[src/rtl/sy_ppl_instr_queue.sv]
// Fetch-side instruction queue behind the realigner: in-order multi-slot push, single-entry pop.
// Optional empty-queue bypass when SY_INSTR_QUEUE_BYPASS_EN is defined.
module sy_ppl_instr_queue #(
  parameter int unsigned INSTR_PER_FETCH = 2,
  parameter int unsigned DEPTH           = 8
) (
  input  logic                               clk_i,
  input  logic                               rst_ni,
  input  logic                               flush_i,
  input  logic [INSTR_PER_FETCH-1:0]         valid_i,
  input  logic [INSTR_PER_FETCH*64-1:0]      addr_i,
  input  logic [INSTR_PER_FETCH*32-1:0]      instr_i,
  output logic                               ready_o,
  output logic                               valid_o,
  output logic [63:0]                        addr_o,
  output logic [31:0]                        instr_o,
  output logic                               is_compressed_o,
  input  logic                               ready_i,
  output logic [$clog2(DEPTH+1)-1:0]         count_o
);

  localparam int unsigned CNT_W = $clog2(DEPTH+1);
  localparam int unsigned PTR_W = $clog2(DEPTH);
  localparam int unsigned IDX_W = (INSTR_PER_FETCH > 1) ? $clog2(INSTR_PER_FETCH) : 1;
  localparam logic [CNT_W-1:0] DEPTH_C = CNT_W'(DEPTH);
  localparam logic [CNT_W-1:0] IPF_C   = CNT_W'(INSTR_PER_FETCH);

  function automatic logic [CNT_W-1:0] popcount(input logic [INSTR_PER_FETCH-1:0] v);
    logic [CNT_W-1:0] n;
    n = {CNT_W{1'b0}};
    for (int i = 0; i < INSTR_PER_FETCH; i++) begin
      n = n + CNT_W'(v[i]);
    end
    return n;
  endfunction

  logic [63:0]          addr_mem_r  [DEPTH];
  logic [31:0]          instr_mem_r [DEPTH];
  logic [PTR_W-1:0]     rd_ptr_r;
  logic [PTR_W-1:0]     wr_ptr_r;
  logic [CNT_W-1:0]     count_r;

  logic                 push_en_s;
  logic                 pop_s;
  logic                 bypass_s;
  logic                 byp_pop_s;
  logic                 head_adv_s;
  logic [IDX_W-1:0]     first_s;
  logic [CNT_W-1:0]     push_cnt_s;
  logic [CNT_W-1:0]     wr_cnt_s;
  logic [INSTR_PER_FETCH-1:0] wr_en_s;
  logic [PTR_W-1:0]     wr_idx_s [INSTR_PER_FETCH];
  logic [63:0]          head_addr_s;
  logic [31:0]          head_instr_s;

  // Admission uses pre-pop occupancy so a full group always fits
  assign ready_o    = (DEPTH_C - count_r) >= IPF_C;
  assign push_en_s  = ready_o & ~flush_i;
  assign push_cnt_s = push_en_s ? popcount(valid_i) : {CNT_W{1'b0}};

`ifdef SY_INSTR_QUEUE_BYPASS_EN
  // Head selection: oldest valid input slot when the queue is empty, else storage
  always_comb begin
    bypass_s = (count_r == {CNT_W{1'b0}}) & push_en_s & (|valid_i);
    first_s  = {IDX_W{1'b0}};
    for (int i = INSTR_PER_FETCH - 1; i >= 0; i--) begin
      first_s = valid_i[i] ? IDX_W'(i) : first_s;
    end
    if (bypass_s) begin
      head_addr_s  = addr_i[int'(first_s)*64 +: 64];
      head_instr_s = instr_i[int'(first_s)*32 +: 32];
    end else begin
      head_addr_s  = addr_mem_r[rd_ptr_r];
      head_instr_s = instr_mem_r[rd_ptr_r];
    end
  end
`else
  // Head always comes from storage; no input-to-output path
  always_comb begin
    bypass_s     = 1'b0;
    first_s      = {IDX_W{1'b0}};
    head_addr_s  = addr_mem_r[rd_ptr_r];
    head_instr_s = instr_mem_r[rd_ptr_r];
  end
`endif

  assign valid_o         = ((count_r != {CNT_W{1'b0}}) | bypass_s) & ~flush_i;
  assign pop_s           = valid_o & ready_i;
  assign byp_pop_s       = bypass_s & ready_i;
  assign head_adv_s      = pop_s & ~byp_pop_s;
  assign addr_o          = head_addr_s;
  assign instr_o         = head_instr_s;
  assign is_compressed_o = valid_o & ~(&head_instr_s[1:0]);
  assign count_o         = count_r;

  // Compact valid slots in order; a bypassed-and-consumed slot is not stored
  always_comb begin
    logic [CNT_W-1:0] seen;
    seen = {CNT_W{1'b0}};
    for (int i = 0; i < INSTR_PER_FETCH; i++) begin
      wr_en_s[i]  = push_en_s & valid_i[i] & ~(byp_pop_s & (first_s == IDX_W'(i)));
      wr_idx_s[i] = wr_ptr_r + PTR_W'(seen);
      seen        = seen + CNT_W'(wr_en_s[i]);
    end
    wr_cnt_s = seen;
  end

  // Pointer and occupancy update; flush wins over push and pop
  always_ff @(posedge clk_i or negedge rst_ni) begin
    if (!rst_ni) begin
      count_r  <= {CNT_W{1'b0}};
      rd_ptr_r <= {PTR_W{1'b0}};
      wr_ptr_r <= {PTR_W{1'b0}};
    end else if (flush_i) begin
      count_r  <= {CNT_W{1'b0}};
      rd_ptr_r <= {PTR_W{1'b0}};
      wr_ptr_r <= {PTR_W{1'b0}};
    end else begin
      count_r  <= count_r + wr_cnt_s - CNT_W'(head_adv_s);
      rd_ptr_r <= rd_ptr_r + PTR_W'(head_adv_s);
      wr_ptr_r <= wr_ptr_r + PTR_W'(wr_cnt_s);
    end
  end

  // Entry storage
  always_ff @(posedge clk_i or negedge rst_ni) begin
    if (!rst_ni) begin
      for (int d = 0; d < DEPTH; d++) begin
        addr_mem_r[d]  <= 64'h0;
        instr_mem_r[d] <= 32'h0;
      end
    end else begin
      for (int i = 0; i < INSTR_PER_FETCH; i++) begin
        if (wr_en_s[i]) begin
          addr_mem_r[wr_idx_s[i]]  <= addr_i[i*64 +: 64];
          instr_mem_r[wr_idx_s[i]] <= instr_i[i*32 +: 32];
        end
      end
    end
  end

  sy_ppl_instr_queue_chk #(
    .DEPTH (DEPTH)
  ) u_chk (
    .clk_i      (clk_i),
    .rst_ni     (rst_ni),
    .push_en_i  (push_en_s),
    .push_cnt_i (push_cnt_s),
    .count_i    (count_r)
  );

endmodule

// Simulation checks on occupancy bounds of the instruction queue.
module sy_ppl_instr_queue_chk #(
  parameter int unsigned DEPTH = 8
) (
  input logic                       clk_i,
  input logic                       rst_ni,
  input logic                       push_en_i,
  input logic [$clog2(DEPTH+1)-1:0] push_cnt_i,
  input logic [$clog2(DEPTH+1)-1:0] count_i
);
  localparam int unsigned CNT_W = $clog2(DEPTH+1);
  localparam logic [CNT_W-1:0] DEPTH_C = CNT_W'(DEPTH);

  a_no_overflow_push: assert property (@(posedge clk_i) disable iff (!rst_ni)
    !(push_en_i && (count_i > (DEPTH_C - push_cnt_i))));

  a_count_bound: assert property (@(posedge clk_i) disable iff (!rst_ni)
    count_i <= DEPTH_C);
endmodule
[config.mk]
export PLATFORM = asap7
export DESIGN_NAME = sy_ppl_instr_queue
export DESIGN_NICKNAME = d
export VERILOG_FILES = /design/src/rtl/sy_ppl_instr_queue.sv
export SDC_FILE = /design/constraint.sdc
export NUM_CORES = 2
export LEC_CHECK = 0
export ABC_AREA = 1
export BUFFER_PORTS_ARGS = -buffer_cell BUFx2_ASAP7_75t_R
export CAP_MARGIN = 0
export CORE_AREA = 1 1 39.4 39.6
export CORNER = BC
export DETAILED_ROUTE_END_ITERATION = 6
export DIE_AREA = 0 0 40.4 40.6
export PLACE_DENSITY = 0.69
export SETUP_SLACK_MARGIN = 40.0
export SKIP_CTS_REPAIR_TIMING = 1
export SYNTH_ARGS = -nofsm -noshare
export SYNTH_HDL_FRONTEND = slang
export SYNTH_SLANG_ARGS = --single-unit
[constraint.sdc]
# times in ps, capacitances in fF
create_clock -name clk_i -period 628 [get_ports clk_i]
set_input_delay 62.8 -clock clk_i [delete_from_list [all_inputs] [get_ports clk_i]]
set_output_delay 62.8 -clock clk_i [all_outputs]
set_load 1 [all_outputs]
After elaboration in Yosys (flattened, before gate mapping)
Cells that the tools add are included.
{"block": "totals", "regBits": 778}
{"block": "classes", "bitwise": 11, "n_mux": 25, "magnitude_cmp": 6, "reduce_logical": 4, "n_addsub": 7}
{"op": "512-bit bitwise mux", "count": 2}
{"op": "512-bit 2-to-1 mux", "count": 2}
{"op": "256-bit bitwise mux", "count": 2}
{"op": "256-bit 2-to-1 mux", "count": 2}
{"op": "64-bit demux with 3-bit select", "count": 2}
{"op": "64-bit 2-to-1 mux", "count": 4}
{"op": "64-bit binary-select mux with 3-bit select", "count": 1}
{"op": "32-bit demux with 3-bit select", "count": 2}
{"op": "32-bit 2-to-1 mux", "count": 4}
{"op": "32-bit binary-select mux with 3-bit select", "count": 1}
{"op": "4-bit greater-or-equal comparator, second input constant", "count": 3}
{"op": "3-bit NOT with 4-bit output", "count": 3}
{"op": "4-bit by 1-bit less-than comparator with 1-bit output, second input constant", "count": 2}
{"op": "3-bit by 1-bit adder with 3-bit output", "count": 2}
{"op": "1-bit bitwise AND", "count": 6}
{"op": "3-bit 2-to-1 mux", "count": 2}
{"op": "4-bit by 2-bit adder with 4-bit output", "count": 1}
{"op": "4-bit by 2-bit greater-or-equal comparator with 1-bit output, second input constant", "count": 1}
{"op": "4-bit 2-to-1 mux", "count": 1}
{"op": "4-bit nonzero test", "count": 1}
{"op": "4-bit by 1-bit subtractor with 4-bit output", "count": 1}
{"op": "4-bit subtractor, first input constant", "count": 1}
{"op": "3-bit by 2-bit adder with 3-bit output", "count": 1}
{"op": "1-bit by 1-bit adder with 2-bit output", "count": 1}
{"op": "other kinds (3)", "count": 5}

Longest topological paths before layout
{"block": "logic_depth", "word_depth": 12, "depth_mapped": 17, "mapped_depth_nobuf": 14}

Least setup slack after synthesis
Ideal clock, no wire load.
{"block": "synth_timing", "kind": "input to register", "from": "in flush_i", "to": "reg addr_mem_r[337] in the netlist's numbering", "n_path_buf": 4, "path_slack_ps": 313.0, "setup_time_ps": 14.9, "stages": 13, "arrival_ps": 300.1, "path_cell_list": "BUFx3 > INVx2 > NAND3x2 > NOR2x2 > NAND2x2 > XOR2x2 > NOR2x1 > AND3x1 > BUFx6f > BUFx6f > BUFx2 > AOI22x1 > NAND2x2"}
{"block": "synth_via", "elab_chain_cells": 11}
{"element": "from (decl)", "line_no": "9", "text": "input logic flush_i,"}
{"element": "1-bit NOT (*)", "line_no": "58", "text": "assign push_en_s = ready_o & ~flush_i;"}
{"element": "1-bit bitwise AND (*)", "line_no": "58"}
{"element": "1-bit bitwise AND", "line_no": "101", "text": "wr_en_s[i] = push_en_s & valid_i[i] & ~(byp_pop_s & (first_s == IDX_W'(i)));"}
{"element": "3-bit by 1-bit adder with 3-bit output", "line_no": "102", "text": "wr_idx_s[i] = wr_ptr_r + PTR_W'(seen);"}
{"element": "3-bit NOT with 4-bit output (implied by the code)", "line_no": "135", "text": "addr_mem_r[wr_idx_s[i]] <= addr_i[i*64 +: 64];"}
{"element": "4-bit greater-or-equal comparator (implied by the code) / 4-bit by 1-bit less-than comparator with 1-bit output (equally long branches)", "line_no": "135"}
{"element": "1-bit logical AND (implied by the code)", "line_no": "135"}
{"element": "64-bit 2-to-1 mux (implied by the code)", "line_no": "135"}
{"element": "64-bit demux with 3-bit select", "line_no": "135"}
{"element": "512-bit bitwise mux", "line_no": "135"}
{"element": "512-bit 2-to-1 mux (*)", "line_no": "134", "text": "if (wr_en_s[i]) begin"}
{"element": "to (signal, indexed assignment)", "line_no": "135"}
{"element": "to (decl)", "line_no": "37", "text": "logic [63:0] addr_mem_r [DEPTH];"}
Every way passes the cells marked *; elsewhere a longest branch is shown, timed or not.

Worst setup path after layout
{"block": "layout_timing", "from": "reg count_r[0], in the netlist count_o[0]", "to": "reg addr_mem_r[18] in the netlist's numbering"}
{"block": "layout_via", "elab_chain_cells": 12}
{"element": "from (decl)", "line_no": "41", "text": "logic [CNT_W-1:0] count_r;"}
{"element": "from (signal assigned)", "line_no": "111", "text": "count_r <= {CNT_W{1'b0}};"}
{"element": "from (signal assigned)", "line_no": "115", "text": "count_r <= {CNT_W{1'b0}};"}
{"element": "from (signal assigned)", "line_no": "119", "text": "count_r <= count_r + wr_cnt_s - CNT_W'(head_adv_s);"}
{"element": "4-bit subtractor (*)", "line_no": "57", "text": "assign ready_o = (DEPTH_C - count_r) >= IPF_C;"}
{"element": "4-bit by 2-bit greater-or-equal comparator with 1-bit output (*)", "line_no": "57"}
{"element": "1-bit bitwise AND (*)", "line_no": "58"}
{"element": "1-bit bitwise AND", "line_no": "101"}
{"element": "3-bit by 1-bit adder with 3-bit output", "line_no": "102"}
{"element": "3-bit NOT with 4-bit output (implied by the code)", "line_no": "135"}
{"element": "4-bit greater-or-equal comparator (implied by the code) / 4-bit by 1-bit less-than comparator with 1-bit output (equally long branches)", "line_no": "135"}
{"element": "1-bit logical AND (implied by the code)", "line_no": "135"}
{"element": "64-bit 2-to-1 mux (implied by the code)", "line_no": "135"}
{"element": "64-bit demux with 3-bit select", "line_no": "135"}
{"element": "512-bit bitwise mux", "line_no": "135"}
{"element": "512-bit 2-to-1 mux (*)", "line_no": "134"}
Marks and branches as above.

==> impl_metrics.csv <==
group,metric,value,unit
synth,synth_xor_area_share,0.1094,%
finish,n_fill_cell,7793,
hold_path,hold_depth,3,
synth,ys_top_cells_by_area,"DFFASRHQNx1 (40%), AO21x1 (17%), NAND2x1 (9.8%)",
pwr,ir_worst_vdd,3.975,mV
place,port_buffers,300,
clock_tree,cts-root-buf,"BUFx8",
sta,setup_viol,0,
die,fp.dieH,40.60,um
worst_setup_path,cp_max_fo,59,
worst_setup_path,cp.required,697,ps
finish,multi_input_area,372.3,sq um
finish,diodes,0,
sta,slew_headroom,-21.21,%
sta,fin_ws,88.02,ps
place,place.gp.congestion,0.5702,
finish,final_cell_area,786.4,sq um
sta,final_max_slew_viol_count,63,
worst_setup_path,reg2reg_from,"count_o[0]$_DFF_PN0_",
die,io_pins,301,
run,drv_cap,0,
finish,drive_gt1_share,18.54,%
worst_setup_path,critical_path.endpoint_type,"flip-flop",
die,dieWidth,40.40,um
sta,fmax,1852,MHz
pwr,powerDensity,10120,nW/um^2
sta,fin_crit,540.0,ps
finish,final_cell_mix,"AO21x1 (1432), NAND2x1 (818), DFFASRHQNx1 (778), TIEHIx1 (778), OA21x2 (440)",
routing,ant_nets,0,
sta,layout_worst_path_cycle_share,85.98,%
synth,synth-compound-area-share,33.43,%
worst_setup_path,cp-start-kind,"flip-flop",
worst_setup_path,path_class,"flip-flop to flip-flop",
die,start_util,49.85,%
grt,grt_pass1_vias,48570,
worst_setup_path,critPathArrivalTime,609,ps
place,place_ws,123.4,ps
finish,final_common_cell,"AO21x1",
sta,rsz0062_at_grt,"no",
die,num_rows,142,
clock_tree,insertion_delay,81,ps
grt,grt_pass1_wl,29320,um
worst_setup_path,worstReg2RegEnd,"addr_mem_r[18]$_DFF_PN0_",
synth,synthCells,5638,
sta,tightest_slew,387.9,ps
grt,grtUsagem2,34.79,%
routing,wire_per_inst,3.003,um
synth,synth_top_area_share,40.25,%
sta,finClkSkew,9.363,ps
hold_path,worstHoldStart,"instr_i[37]",
routing,vias,55880,
routing,drt-total-wl,20000,um
place,placed_cell_area,760.0,sq um
clock_tree,cts_htree_levels,2,
hold_path,hp-class,"input port to flip-flop",
sta,fin_tns_setup,0,ps
worst_setup_path,r2r_cells,13,
grt,grt_overflow,0,
grt,busiest_layer,"M2",
routing,drt-pass1-iter-count,4,
die,core,1470,sq um
synth,ys_seq_elements,778,
routing,vias_per_cell,8.390,
worst_setup_path,r2r_slack,88,ps
sta,finalHoldViolCount,0,
die,fp.dieArea,1640,sq um
synth,yosysSeqAreaShare,40.25,%
synth,ys_types,29,
synth,synth-simple-area-share,17.09,%
synth,synth_comb_area_leader,"compound AO/OA/AOI/OAI gates",
clock_tree,clk_pin_slew,21,ps
place,dp_hpwl,11290,um
clock_tree,cts_sinks,778,
pwr,power.leakage,443.2,nW
synth,synth-warning-count,1,
finish,area_growth,7.310,%
finish,regArea,294.9,sq um
finish,nets,6467,
grt,groute.layer.m4.usage,3.883,%
synth,synthAdderAreaFrac,0.02785,%
synth,syn_area,732.8,sq um
clock_tree,clockBufferDepth,3,
synth,yosysTopAreaCell,"DFFASRHQNx1",
grt,grtUsagem3,29.02,%
grt,track_usage,14.23,%
hold_path,holdPathEnd,"instr_mem_r[165]$_DFF_PN0_",
routing,drtIter0Drc,1117,
clock_tree,cts_inserted_buffers,44,
synth,synth_area_per_cell,0.1300,sq um
run_status,status,"complete, but fails checks",
clock_tree,cts_tree,"done",
routing,drc,0,
run_status,violations,"slew limit",
grt,grt_max_degree,148,
## synth_stat cells
master and n:
TIEHIx1 1, AOI22x1 270, INVx4 2, NAND2x1 818
NOR2x2 7, NAND3x2 2, XOR2x2 5, AOI21x1 39
BUFx2 596, OA22x2 64, FAx1 1, INVx2 3
NAND2x2 42, NOR2x1 438, AND2x2 30, DFFASRHQNx1 778
AND3x1 13, AO21x1 1432, BUFx6f 4, OAI21x1 185
BUFx12f 2, OR5x1 1, BUFx4f 2, AND4x1 24
NAND3x1 4, NOR3x1 4, INVx1 371, OA21x2 440
BUFx3 60
## critical path, stage by stage (launching register included)
cell	delay (ps)
DFFASRHQNx1	57
NAND2x1	17
INVx1	15
NAND2x2	10
NAND3x2	18
NOR2x2	35
NAND2x2	20
INVx2	15
NAND2x1	18
INVx3	53
BUFx6f	41
BUFx16f	42
AO21x1	40
OA22x2	19
## cell type report
cell class	count	area share, %
multi-input combinational	3819	47.35
sequential	778	37.50
timing repair buffer	471	4.995
tie	778	4.327
clock buffer	65	2.149
inverter	376	2.128
tap	356	1.320
clock inverter	17	0.2299
## layer usage
metal | up-vias | wire, um | share of wire (%)
M1 | 19220 | - | -
M7 | - | 0 | 0
M6 | 0 | 40 | 0.20
M4 | 312 | 3006 | 15
M5 | 11 | 360 | 1.8
M3 | 4878 | 9850 | 49
M2 | 31450 | 6746 | 34
## registers in the layout (all words and copies together) (netlist names)
name         cells
addr_mem_r     512
count_o          4
rd_ptr_r         3
instr_mem_r    256
wr_ptr_r         3
## power by group
group | internal (W) | leakage, nW | switching, W
Combinational | 0.00179 | 334 | 0.00165
Sequential | 0.00263 | 91.5 | 0.000383
Clock | 0.000771 | 17.9 | 0.000722
Total | 0.00520 | 443 | 0.00276
## cells by family (layout without fill, tap and decap cells)
kind of cell             Yosys count  after routing
buffers and inverters           1040            929
flip-flops                       778            778
adder cells (fa/ha/maj)            1              1
AND/OR/NAND/NOR                 1383           1383
XOR/XNOR                           5              5
AO/OA/AOI/OAI                   2430           2430
other                              1            778
## how the worst max path moves through the flow
stage                           from  cells past startpoint                    endpoint
6_report        count_o[0]$_DFF_PN0_                     13    addr_mem_r[18]$_DFF_PN0_
5_1_grt        rd_ptr_r[1]$_DFF_PN0_                      7                  addr_o[46]
4_1_cts        rd_ptr_r[1]$_DFF_PN0_                      7                  addr_o[46]
3_5_place_dp                 flush_i                     10  instr_mem_r[187]$_DFF_PN0_
3_3_place_gp                 flush_i                     10  instr_mem_r[188]$_DFF_PN0_
2_1_floorplan                flush_i                     13   addr_mem_r[337]$_DFF_PN0_
## per-stage QoR
step | hold slack, ps | std cells | power [W] | util [%]
CTS | -12.69 | 6572 | 0.007928 | 52.98
finish | 2.953 | 6660 | 0.007954 | 53.50
global placement | 36.81 | 6490 | 0.006428 | 51.70
floorplan | 35.96 | 6415 | 0.005945 | -
global route | 0.003039 | 6660 | 0.008186 | 53.50
detailed placement | 37.25 | 6490 | 0.006453 | 51.70
Power figures use the tool's default switching activity.
